## src/rtl/darkdma_pkg.sv

```systemverilog
// Shared types and constants for the darkdma word-copy engine.
package darkdma_pkg;

    typedef enum logic [1:0] {
        IDLE = 2'd0,
        RD   = 2'd1,
        WR   = 2'd2,
        FIN  = 2'd3
    } state_t;

    localparam logic [3:0]  BE_WORD   = 4'hF;
    localparam logic [31:0] ADDR_STEP = 32'd4;

endpackage

```

## src/rtl/darkdma_timer.sv

```systemverilog
// Wait-state counter for a bus initiator: counts cycles an access spends
// unacknowledged and flags the cycle in which the count reaches TIMEOUT.
module darkdma_timer #(
    parameter int TIMEOUT = 64
) (
    input  logic XCLK,
    input  logic XRES,
    input  logic clr,
    input  logic en,
    output logic expired
);

    logic [16:0] cnt;

    always_ff @(posedge XCLK or posedge XRES) begin
        if (XRES) begin
            cnt <= '0;
        end else if (clr) begin
            cnt <= '0;
        end else if (en) begin
            cnt <= cnt + 17'd1;
        end
    end

    // Fires during the TIMEOUT-th unacknowledged cycle, so the access drops next cycle.
    assign expired = en && ((cnt + 17'd1) == 17'(TIMEOUT));

endmodule

```

## src/rtl/darkdma.sv

```systemverilog
// Word-copy DMA initiator: reads LEN words from SRC and writes them to DST,
// one read then one write per word, with a per-access wait-state timeout.
module darkdma
    import darkdma_pkg::*;
#(
    parameter int LENW    = 16,
    parameter int TIMEOUT = 64
) (
    input  logic            XCLK,
    input  logic            XRES,
    input  logic            START,
    input  logic            ABORT,
    input  logic [31:0]     SRC,
    input  logic [31:0]     DST,
    input  logic [LENW-1:0] LEN,
    output logic            BUSY,
    output logic            DONE,
    output logic            ERR,
    output logic            BUS_EN,
    output logic            BUS_RE,
    output logic            BUS_WE,
    output logic [3:0]      BUS_BE,
    output logic [31:0]     BUS_ADDR,
    output logic [31:0]     BUS_WDATA,
    input  logic [31:0]     BUS_RDATA,
    input  logic            BUS_RACK,
    input  logic            BUS_WACK
);

    state_t          state, state_n;
    logic [31:0]     src, dst, hold;
    logic [31:0]     src_n, dst_n, hold_n;
    logic [LENW-1:0] rem, rem_n;
    logic            err_n;
    logic            expired, ack, tmr_clr, tmr_en;

    logic            en_n, re_n, we_n, busy_n, done_n;
    logic [3:0]      be_n;
    logic [31:0]     addr_n, wdata_n;

    assign tmr_en  = (state == RD) || (state == WR);
    assign ack     = BUS_EN && (((state == RD) && BUS_RACK) || ((state == WR) && BUS_WACK));
    assign tmr_clr = ack || (state_n != state);

    darkdma_timer #(.TIMEOUT(TIMEOUT)) u_timer (
        .XCLK    (XCLK),
        .XRES    (XRES),
        .clr     (tmr_clr),
        .en      (tmr_en),
        .expired (expired)
    );

    always_ff @(posedge XCLK or posedge XRES) begin
        if (XRES) begin
            state     <= IDLE;
            src       <= '0;
            dst       <= '0;
            hold      <= '0;
            rem       <= '0;
            ERR       <= 1'b0;
            BUSY      <= 1'b0;
            DONE      <= 1'b0;
            BUS_EN    <= 1'b0;
            BUS_RE    <= 1'b0;
            BUS_WE    <= 1'b0;
            BUS_BE    <= '0;
            BUS_ADDR  <= '0;
            BUS_WDATA <= '0;
        end else begin
            state     <= state_n;
            src       <= src_n;
            dst       <= dst_n;
            hold      <= hold_n;
            rem       <= rem_n;
            ERR       <= err_n;
            BUSY      <= busy_n;
            DONE      <= done_n;
            BUS_EN    <= en_n;
            BUS_RE    <= re_n;
            BUS_WE    <= we_n;
            BUS_BE    <= be_n;
            BUS_ADDR  <= addr_n;
            BUS_WDATA <= wdata_n;
        end
    end

    // Priority inside an access: ABORT, then timeout, then ack.
    always_comb begin
        state_n = state;
        src_n   = src;
        dst_n   = dst;
        hold_n  = hold;
        rem_n   = rem;
        err_n   = ERR;
        case (state)
            IDLE: begin
                if (START) begin
                    err_n = 1'b0;
                    if (LEN != '0) begin
                        src_n   = SRC & ~32'h3;
                        dst_n   = DST & ~32'h3;
                        rem_n   = LEN;
                        state_n = RD;
                    end else begin
                        state_n = FIN;
                    end
                end
            end
            RD: begin
                if (ABORT) begin
                    state_n = IDLE;
                end else if (expired) begin
                    err_n   = 1'b1;
                    state_n = IDLE;
                end else if (ack) begin
                    hold_n  = BUS_RDATA;
                    state_n = WR;
                end
            end
            WR: begin
                if (ABORT) begin
                    state_n = IDLE;
                end else if (expired) begin
                    err_n   = 1'b1;
                    state_n = IDLE;
                end else if (ack) begin
                    src_n   = src + ADDR_STEP;
                    dst_n   = dst + ADDR_STEP;
                    rem_n   = rem - LENW'(1);
                    state_n = (rem == LENW'(1)) ? FIN : RD;
                end
            end
            FIN:     state_n = IDLE;
            default: state_n = IDLE;
        endcase
    end

    // Bus outputs are registered from the next state and next address/data values.
    always_comb begin
        re_n    = (state_n == RD);
        we_n    = (state_n == WR);
        en_n    = re_n || we_n;
        busy_n  = en_n;
        done_n  = (state_n == FIN);
        be_n    = we_n ? BE_WORD : 4'h0;
        addr_n  = re_n ? src_n : (we_n ? dst_n : 32'h0);
        wdata_n = we_n ? hold_n : 32'h0;
    end

endmodule
```

## config.mk

```make
export PLATFORM = asap7
export DESIGN_NAME = darkdma
export DESIGN_NICKNAME = d
export VERILOG_FILES = /design/src/rtl/darkdma_pkg.sv /design/src/rtl/darkdma_timer.sv /design/src/rtl/darkdma.sv
export SDC_FILE = /design/constraint.sdc
export NUM_CORES = 1
export LEC_CHECK = 0
export BUFFER_PORTS_ARGS = -buffer_cell BUFx2_ASAP7_75t_R
export CORE_UTILIZATION = 50
export CORNER = TC
export CTS_CLUSTER_SIZE = 24
export DETAILED_ROUTE_END_ITERATION = 12
export PLACE_DENSITY_LB_ADDON = 0.1
export SKIP_LAST_GASP = 1
export SLEW_MARGIN = 20
export SYNTH_ARGS = -nofsm -noshare
export SYNTH_HDL_FRONTEND = slang
export SYNTH_SLANG_ARGS = --single-unit
```

## constraint.sdc

```tcl
# times in ps, capacitances in fF
create_clock -name XCLK -period 764 [get_ports XCLK]
set_input_delay 152.8 -clock XCLK [delete_from_list [all_inputs] [get_ports XCLK]]
set_output_delay 152.8 -clock XCLK [all_outputs]
set_load 5 [all_outputs]
```

==> results of run 1 <==
-- cells by family after synthesis --
logic type | count (synthesis)
flip-flops | 200
AO/OA/AOI/OAI | 305
XOR/XNOR | 12
AND/OR/NAND/NOR | 342
buffers and inverters | 254
other | 1
-- per-layer routing --
| metal | up-vias | wire length [µm] | track usage (%) | part of all wire (%) |
|---|---|---|---|---|
| M4 | 148 | 373 | 2.88 | 10 |
| M2 | 6565 | 1260 | 25.3 | 35 |
| M7 | - | 0 | 0 | 0 |
| M3 | 801 | 1780 | 22.5 | 50 |
| M6 | 0 | 0 | 0 | 0 |
| M5 | 0 | 152 | 3.24 | 4.3 |
| M1 | 4305 | - | - | - |
-- area by class of cell --
type                    count  share of cell area, %
clock inverters            15                   1.34
well taps                 130                   2.04
clock buffers              17                   1.81
flip-flops and latches    200                   40.8
multi-input cells         659                   37.5
inverters                 160                   3.80
repair buffers            196                   8.07
tie cells                 200                   4.70
-- sequential cells by signal (all words and copies together), names as in the netlist --
signal and cells:
BUS_ADDR 32, BUS_BE 1, BUS_EN 1, BUS_RE 1, BUS_WDATA 32, DONE 1
ERR 1, dst 32, hold 32, rem 16, src 32, state 2
u_timer.cnt 17
-- cell usage after synthesis, types with 2 or more instances --
cell | instances | area share [%]
XOR2x2 | 4 | 0.40
AOI21x1 | 16 | 1.2
BUFx2 | 75 | 3.4
AO211x2 | 3 | 0.44
AND2x2 | 66 | 3.6
AO31x2 | 2 | 0.29
AND4x1 | 14 | 0.89
OAI21x1 | 23 | 1.7
XNOR2x2 | 7 | 0.70
AO21x1 | 101 | 5.5
BUFx3 | 14 | 0.77
OAI22x1 | 17 | 1.5
AO221x1 | 16 | 1.5
OR3x1 | 50 | 2.7
AND3x1 | 31 | 1.7
OA211x2 | 11 | 0.80
DFFASRHQNx1 | 200 | 47
OR5x1 | 9 | 0.66
OA21x2 | 30 | 1.9
BUFx6f | 4 | 0.36
AOI22x1 | 4 | 0.36
INVx1 | 159 | 4.3
AO22x1 | 24 | 2.0
NOR2x1 | 60 | 3.3
NAND3x1 | 2 | 0.20
AOI211x1 | 4 | 0.44
NAND2x1 | 27 | 1.5
OR4x1 | 42 | 2.7
AO22x2 | 14 | 1.3
NOR3x1 | 7 | 0.70
OR2x2 | 19 | 1.0
AO32x1 | 29 | 2.1
OA31x2 | 3 | 0.41
AO222x2 | 5 | 0.55
AND5x1 | 13 | 0.95
-- worst max-delay path: cells and delay by family (launching register included) --
| family | cells | cell delay (ps) |
|---|---|---|
| flops | 1 | 78 |
| simple gates | 3 | 177 |
| buf+inv | 1 | 98 |
| compound gates | 6 | 256 |
-- path summary, 6_finish.rpt --
path | from | endpoint | slack (ps) | cells after the start
min in group asynchronous | XRES | src[19] | 77 | 2
hold / removal | rem[15] | rem[15] | 58 | 1
hold reg to reg | rem[15] | rem[15] | 58 | 1
setup / recovery | u_timer.cnt[0] | BUS_ADDR[30] | 121 | 10
setup reg to reg | u_timer.cnt[0] | BUS_ADDR[30] | 121 | 10
max in group asynchronous | XRES | u_timer.cnt[2] | 521 | 3
-- power by group --
| group | internal (mW) | total [mW] | switching [mW] |
|---|---|---|---|
| Sequential | 0.383 | 0.463 | 0.0799 |
| Clock | 0.107 | 0.240 | 0.133 |
| Combinational | 0.160 | 0.357 | 0.197 |
| Total | 0.650 | 1.06 | 0.410 |
-- through the flow --
stage / power (mW) / std cells
after floorplan: 0.774 / 1313
after global placement: 0.820 / 1544
after detailed placement: 0.823 / 1544
after CTS: 1.06 / 1576
after global routing: 1.09 / 1577
final: 1.06 / 1577
==> results.cfg, run 1 <==
[global_routing]
grt_max_degree = 115
grt_overflow_total = 0
grt_pass1_vias = 10700
grt_usage_pct = 11.0
grt_pass1_wl_um = 5450

[clocking]
cts.repair_timing.setup_buffer_count = 0
clock_sinks = 200
clk_latency_ps = 91
cts-resized-gates = 0
hold_buffers = 0
clockBufferDepth = 2
h-tree-depth = 4
cts_tree = built
clk_pin_slew_ps = 20
root_buffer = BUFx4
cts_made_buffers = 17

[setup_path]
path_cells = OR4x1 > OR4x1 > OA21x2 > AOI21x1 > OA31x2 > AO22x1 > AO21x1 > NAND2x2 > INVx1 > AO22x1
cpPeakStageDelay_ps = 98
path_class = reg2reg
arrival_ps = 712
cp.required_ps = 833
endpoint_kind = register
cp-start-kind = register
slowest_stage = INVx1
cp_max_fo = 29

[timing]
worst_pin_slew_ps = 299
fin_crit_sh_pct = 84.2
layout_setup_ws_ps = 121
hold_viol = 0
setup_violations = 0
rsz0062_at_grt = no
skew_ps = 7.72
finalCriticalPeriod_ps = 643
whs_ps = 57.6
clock.fmax_ghz = 1.55
relSlewSlack_pct = 6.53
setup_tns_ps = 0
slew_viol_final = 0

[detailed_routing]
ant_nets = 0
initialDrtViolationCount = 367
detail_route.wirelength_um = 3570
via_per_inst = 7.49
route.detailed.wl_per_inst_um = 2.26
drc = 0
firstDrtPassIters = 6
num_vias = 11800

[synth]
yosys_warnings = 1
yosysUniqueCellTypes = 44
synth_cells = 1114
yosys.area_share.xor_xnor_pct = 1.21
synthSimpleGateAreaFrac_pct = 20.1
synth_ff_type = DFFASRHQNx1
synth_comb_area_leader = compound AO/OA/AOI/OAI gates
async_reset_ff_share_pct = 100
synth_area_um2 = 160
synth-seq-area-share_pct = 47.4
postSynthAreaPerCell_um2 = 0.144
synth_compound_gate_area_share_pct = 22.3
synthAdderAreaFrac_pct = 0
synth-seq-cells = 200

[pwr]
ir_drop_mv = 1.81
power_density_mw_per_mm2 = 5700
leakagePower_nw = 123

[floorplan]
ios = 192
start_util_pct = 51.1
num_rows = 65
die-area_um2 = 395
die_h_um = 19.9
fp.dieW_um = 19.9
design.core.area_um2 = 313

[placement]
pre_cts_ws_ps = 129
gp_congestion = 0.578
portBuffers = 187
dp_hpwl_um = 2530
place_area_um2 = 180

[final_layout]
stdcell_area_um2 = 186
multi_input_area_um2 = 69.7
layout_common_cells = DFFASRHQNx1, TIEHIx1, BUFx2
nets = 1552
final_layout_size_suffix_gt1_share_pct = 27.6
post-route-util_pct = 59.5
nFillCells = 1740
seq_area_um2 = 75.8
antenna_cells = 0
syn2layout_area_growth_pct = 16.3

[flow_run]
cap_violations = 0

[worst_hold_path]
holdCritPathClass = reg2reg

[status]
outcome = completed
(Power assumes the default switching activity.)
==> run 2: changes to the inputs <==
==> constraint.sdc (replaced) <==
# times in ps, capacitances in fF
create_clock -name XCLK -period 520 [get_ports XCLK]
set_input_delay 104 -clock XCLK [delete_from_list [all_inputs] [get_ports XCLK]]
set_output_delay 104 -clock XCLK [all_outputs]
set_load 5 [all_outputs]
==> run 2 against run 1 <==
Against the previous run: sequential power grew 46%; critical path depth up 1; sequential share of layout area shrank 0.78 points; critical endpoint is now BUS_WDATA[8]; cell area grew 1.9%.
==> results.cfg, run 2 (synthesis results as in run 1) <==
[detailed_routing]
num_vias = 11900
route.detailed.wl_per_inst_um = 2.23
detail_route.wirelength_um = 3590
drc = 0
initialDrtViolationCount = 339
ant_nets = 0
firstDrtPassIters = 4
via_per_inst = 7.39

[placement]
gp_congestion = 0.567
portBuffers = 187
dp_hpwl_um = 2580

[clocking]
root_buffer = BUFx4
clockBufferDepth = 2
clk_latency_ps = 89
clock_sinks = 200
clk_pin_slew_ps = 20
cts_tree = built
hold_buffers = 0
cts_made_buffers = 17
h-tree-depth = 4

[global_routing]
grt_max_degree = 105
grt_pass1_vias = 11000
grt_usage_pct = 11.1
grt_overflow_total = 0
grt_pass1_wl_um = 5520

[timing]
relSlewSlack_pct = 28.6
clock.fmax_ghz = 1.95
worst_pin_slew_ps = 228
setup_violations = 0
skew_ps = 7.24
hold_viol = 0
fin_crit_sh_pct = 98.8
slew_viol_final = 0
finalCriticalPeriod_ps = 514

[floorplan]
fp.dieW_um = 19.9
start_util_pct = 51.1
die_h_um = 19.9
design.core.area_um2 = 313
num_rows = 65
ios = 192
die-area_um2 = 395

[final_layout]
layout_common_cells = DFFASRHQNx1, TIEHIx1, BUFx2
nets = 1585
post-route-util_pct = 60.6
nFillCells = 1734
antenna_cells = 0
final_layout_size_suffix_gt1_share_pct = 29.4
syn2layout_area_growth_pct = 18.5

[setup_path]
endpoint_kind = register
reg2reg_depth = 11
path_class = reg2reg
arrival_ps = 593
cp-start-kind = register
cp_max_fo = 65
cp.required_ps = 599

[status]
outcome = completed

[pwr]
ir_drop_mv = 2.74
power_density_mw_per_mm2 = 8230
power.total_mw = 1.56
leakagePower_nw = 129

[worst_hold_path]
holdPathStages = 2
holdCritPathClass = in2reg

[flow_run]
cap_violations = 0
run 2: cell count changes in the layout (fill, tap and decap cells not counted), moves of 2 or more:
cell          before  now
OR4x1             42   40
INVx8              6    0
BUFx6f             2    6
INVx5              2    4
BUFx3              5   33
CKINVDCx5p33       0    2
OR4x2              0    2
run 2: layout make-up:
type | instances | area (µm²) | area share, %
Sequential cell | 200 | 75.8 | 40.0
Clock buffer | 19 | 3.65 | 1.92
Timing Repair Buffer | 229 | 18.5 | 9.75
Inverter | 160 | 7.07 | 3.73
Multi-Input combinational cell | 659 | 69.8 | 36.8
Clock inverter | 13 | 2.20 | 1.16
Tap cell | 130 | 3.79 | 2.00
Tie cell | 200 | 8.75 | 4.62
run 2: repair_timing:
item | 4_1_cts | 5_1_grt
pin swaps | 0 | 2
resized for setup | 1 | 3
endpoints found under the setup margin | 6 | 45
setup buffers | 0 | 5
gates cloned | 0 | 0
run 2: metrics by stage:
| step | std cells | area (µm²) | setup WS, ps | hold slack [ps] | TNS [ps] |
|---|---|---|---|---|---|
| after detailed placement | 1571 | 182 | 1.20 | 56.6 | 0 |
| after global routing | 1610 | 190 | -0.610 | 27.6 | -1.60 |
| final | 1610 | 190 | 6.01 | 35.9 | 0 |
| after CTS | 1603 | 188 | 3.96 | 32.6 | 0 |
| after global placement | 1571 | 182 | 6.18 | 56.7 | 0 |
| after floorplan | 1313 | 169 | 50.3 | 54.5 | 0 |
run 2: routing by layer:
| metal | wire, µm | GRT usage, % | part of all wire [%] | up-vias |
|---|---|---|---|---|
| M7 | 0 | 0 | 0 | - |
| M6 | 0 | 0 | 0 | 0 |
| M5 | 159 | 3.36 | 4.4 | 0 |
| M4 | 402 | 3.02 | 11 | 139 |
| M3 | 1790 | 22.7 | 50 | 830 |
| M2 | 1230 | 25.2 | 34 | 6559 |
| M1 | - | - | - | 4370 |
run 2: path summary, 6_finish.rpt:
kind	start	end	slack, ps
setup / recovery	u_timer.cnt[3]	BUS_WDATA[8]	6
hold / removal	BUS_RDATA[16]	hold[16]	36
setup reg to reg	u_timer.cnt[3]	BUS_WDATA[8]	6
hold reg to reg	src[0]	src[0]	57
max in group asynchronous	XRES	hold[14]	313
min in group asynchronous	XRES	BUS_WDATA[27]	38
run 2: worst max-delay path, cell delays in order, from the launching register on:
cell and delay [ps]:
DFFASRHQNx1 68, OR4x2 60, BUFx3 30, OR4x1 44, AND2x2 28, OAI21x1 16
OA31x2 37, AND3x1 33, BUFx6f 31, NOR2x1 30, AO21x1 32, AND2x2 23
run 2: power by group:
| group | internal [mW] | switching (mW) |
|---|---|---|
| Clock | 0.160 | 0.181 |
| Sequential | 0.563 | 0.113 |
| Combinational | 0.246 | 0.296 |
| Total | 0.970 | 0.590 |
==> run 3: changes to the inputs <==
--- a/config.mk
+++ b/config.mk
@@ -11,6 +11,7 @@
 export CTS_CLUSTER_SIZE = 24
 export DETAILED_ROUTE_END_ITERATION = 12
 export PLACE_DENSITY_LB_ADDON = 0.1
+export REMOVE_ABC_BUFFERS = 1
 export SKIP_LAST_GASP = 1
 export SLEW_MARGIN = 20
 export SYNTH_ARGS = -nofsm -noshare
==> run 3 against run 2 <==
Against the previous run: clock skew is 0.68 ps lower; via count grew 1.4%; power up 0.15%; first-iteration DRC count is 7.4% higher; critical path depth unchanged; sequential share of layout area increased by 0.18 points; routed wire length increased by 2.0%; clock power barely moved; hold slack got worse by 7.5 ps; combinational power hardly changed; global-route usage up 0.25 points.
==> results.cfg, run 3 (synthesis results as in run 1) <==
[final_layout]
syn2layout_area_growth_pct = 18.0
final_cells = 1611
post-route-util_pct = 60.3
multi_input_area_um2 = 69.7
final_layout_size_suffix_gt1_share_pct = 29.3
seq_area_um2 = 75.8
nets = 1587
layout_common_cells = DFFASRHQNx1, TIEHIx1, BUFx2
antenna_cells = 0
stdcell_area_um2 = 189
nFillCells = 1751

[floorplan]
die_h_um = 19.9
start_util_pct = 51.1
fp.dieW_um = 19.9
num_rows = 65
design.core.area_um2 = 313
die-area_um2 = 395
ios = 192

[placement]
place_area_um2 = 183
pre_cts_ws_ps = 4.79
placed_cells = 1579
gp_congestion = 0.578
dp_hpwl_um = 2630
portBuffers = 187

[detailed_routing]
via_per_inst = 7.49
detail_route.wirelength_um = 3660
num_vias = 12100
drc = 0
route.m4.wl_um = 451
route.m3.wl_um = 1720
ant_nets = 0
route.detailed.wl_per_inst_um = 2.27
firstDrtPassIters = 4
wirelength_m2_um = 1320
initialDrtViolationCount = 364

[setup_path]
slowest_stage = DFFASRHQNx1
endpoint_kind = register
cpPeakStageDelay_ps = 70
arrival_ps = 574
crit_path_start = u_timer.cnt[3]
reg2reg_slack_ps = 14
timing.rr.end = BUS_WDATA[30]
cp_max_fo = 29
crit_cells = 11
cp.required_ps = 588
worstReg2RegStart = u_timer.cnt[3]
cp-endpoint = BUS_WDATA[30]
path_cells = OR4x2 > OR2x2 > OR5x1 > AO211x2 > OR3x1 > AND2x2 > AO21x1 > OR2x2 > INVx4 > BUFx6f > AND2x2
path_buf_inv = 2
reg2reg_depth = 11
path_class = reg2reg
cp-start-kind = register
cp_top_family = simple AND/OR/NAND/NOR gates

[clocking]
cts_tree = built
clock_sinks = 200
h-tree-depth = 4
root_buffer = BUFx4
cts_made_buffers = 17
clockBufferDepth = 2
hold_buffers = 0
clk_pin_slew_ps = 23
clk_latency_ps = 89

[global_routing]
grt_pass1_wl_um = 5640
grt_pass1_vias = 10900
grt_usage_pct = 11.3
grt_overflow_total = 0
grt_max_degree = 82

[timing]
finalCriticalPeriod_ps = 506
slew_viol_final = 0
fin_crit_sh_pct = 97.3
clock.fmax_ghz = 1.98
layout_setup_ws_ps = 13.8
setup_tns_ps = 0
hold_viol = 0
worst_pin_slew_ps = 204
relSlewSlack_pct = 36.4
skew_ps = 6.56
setup_violations = 0
whs_ps = 28.4
rsz0062_at_grt = no

[pwr]
power.total_mw = 1.56
ir_drop_mv = 2.73
leakagePower_nw = 128
power_density_mw_per_mm2 = 8280

[worst_hold_path]
holdCritPathClass = in2async

[flow_run]
cap_violations = 0

[status]
outcome = completed
run 3: report_power, final:
group | switching [mW] | internal (mW) | total [mW]
registers | 0.114 | 0.563 | 0.677
logic | 0.296 | 0.247 | 0.542
clock network | 0.183 | 0.160 | 0.343
run 3: area by class of cell:
| class | instances | area share, % |
|---|---|---|
| repair buffers | 231 | 9.51 |
| multi-input cells | 659 | 36.9 |
| flip-flops and latches | 200 | 40.2 |
| clock inverters | 12 | 1.05 |
| clock buffers | 19 | 1.93 |
| well taps | 130 | 2.01 |
| inverters | 160 | 3.76 |
| tie cells | 200 | 4.64 |
run 3: worst min path at each step:
stage                     slack (ps)  cells after the start           end     from
after floorplan                   54                      1       rem[15]  rem[15]
after global placement            56                      1       rem[15]  rem[15]
after detailed placement          57                      1       rem[15]  rem[15]
after CTS                         31                      3        rem[5]   LEN[5]
after global routing              25                      2       hold[4]     XRES
final                             28                      2  BUS_WDATA[4]     XRES
run 3: metal layers:
| layer | vias up | share of wire, % | global-route usage, % |
|---|---|---|---|
| M7 | - | 0 | 0 |
| M6 | 0 | 0 | 0 |
| M5 | 0 | 4.5 | 3.58 |
| M4 | 144 | 12 | 3.00 |
| M3 | 902 | 47 | 21.7 |
| M2 | 6647 | 36 | 27.6 |
| M1 | 4373 | - | - |
run 3: repair_timing:
action	CTS	global route
setup buffers	0	1
gates resized for setup	1	2
setup endpoints to repair	11	34
pin swaps	0	0
run 3: worst register-to-register path, stage delays in order, from the launching register on:
cell and delay (ps):
DFFASRHQNx1 70, OR4x2 64, OR2x2 33, OR5x1 54
AO211x2 29, OR3x1 40, AND2x2 27, AO21x1 34
OR2x2 41, INVx4 25, BUFx6f 36, AND2x2 32
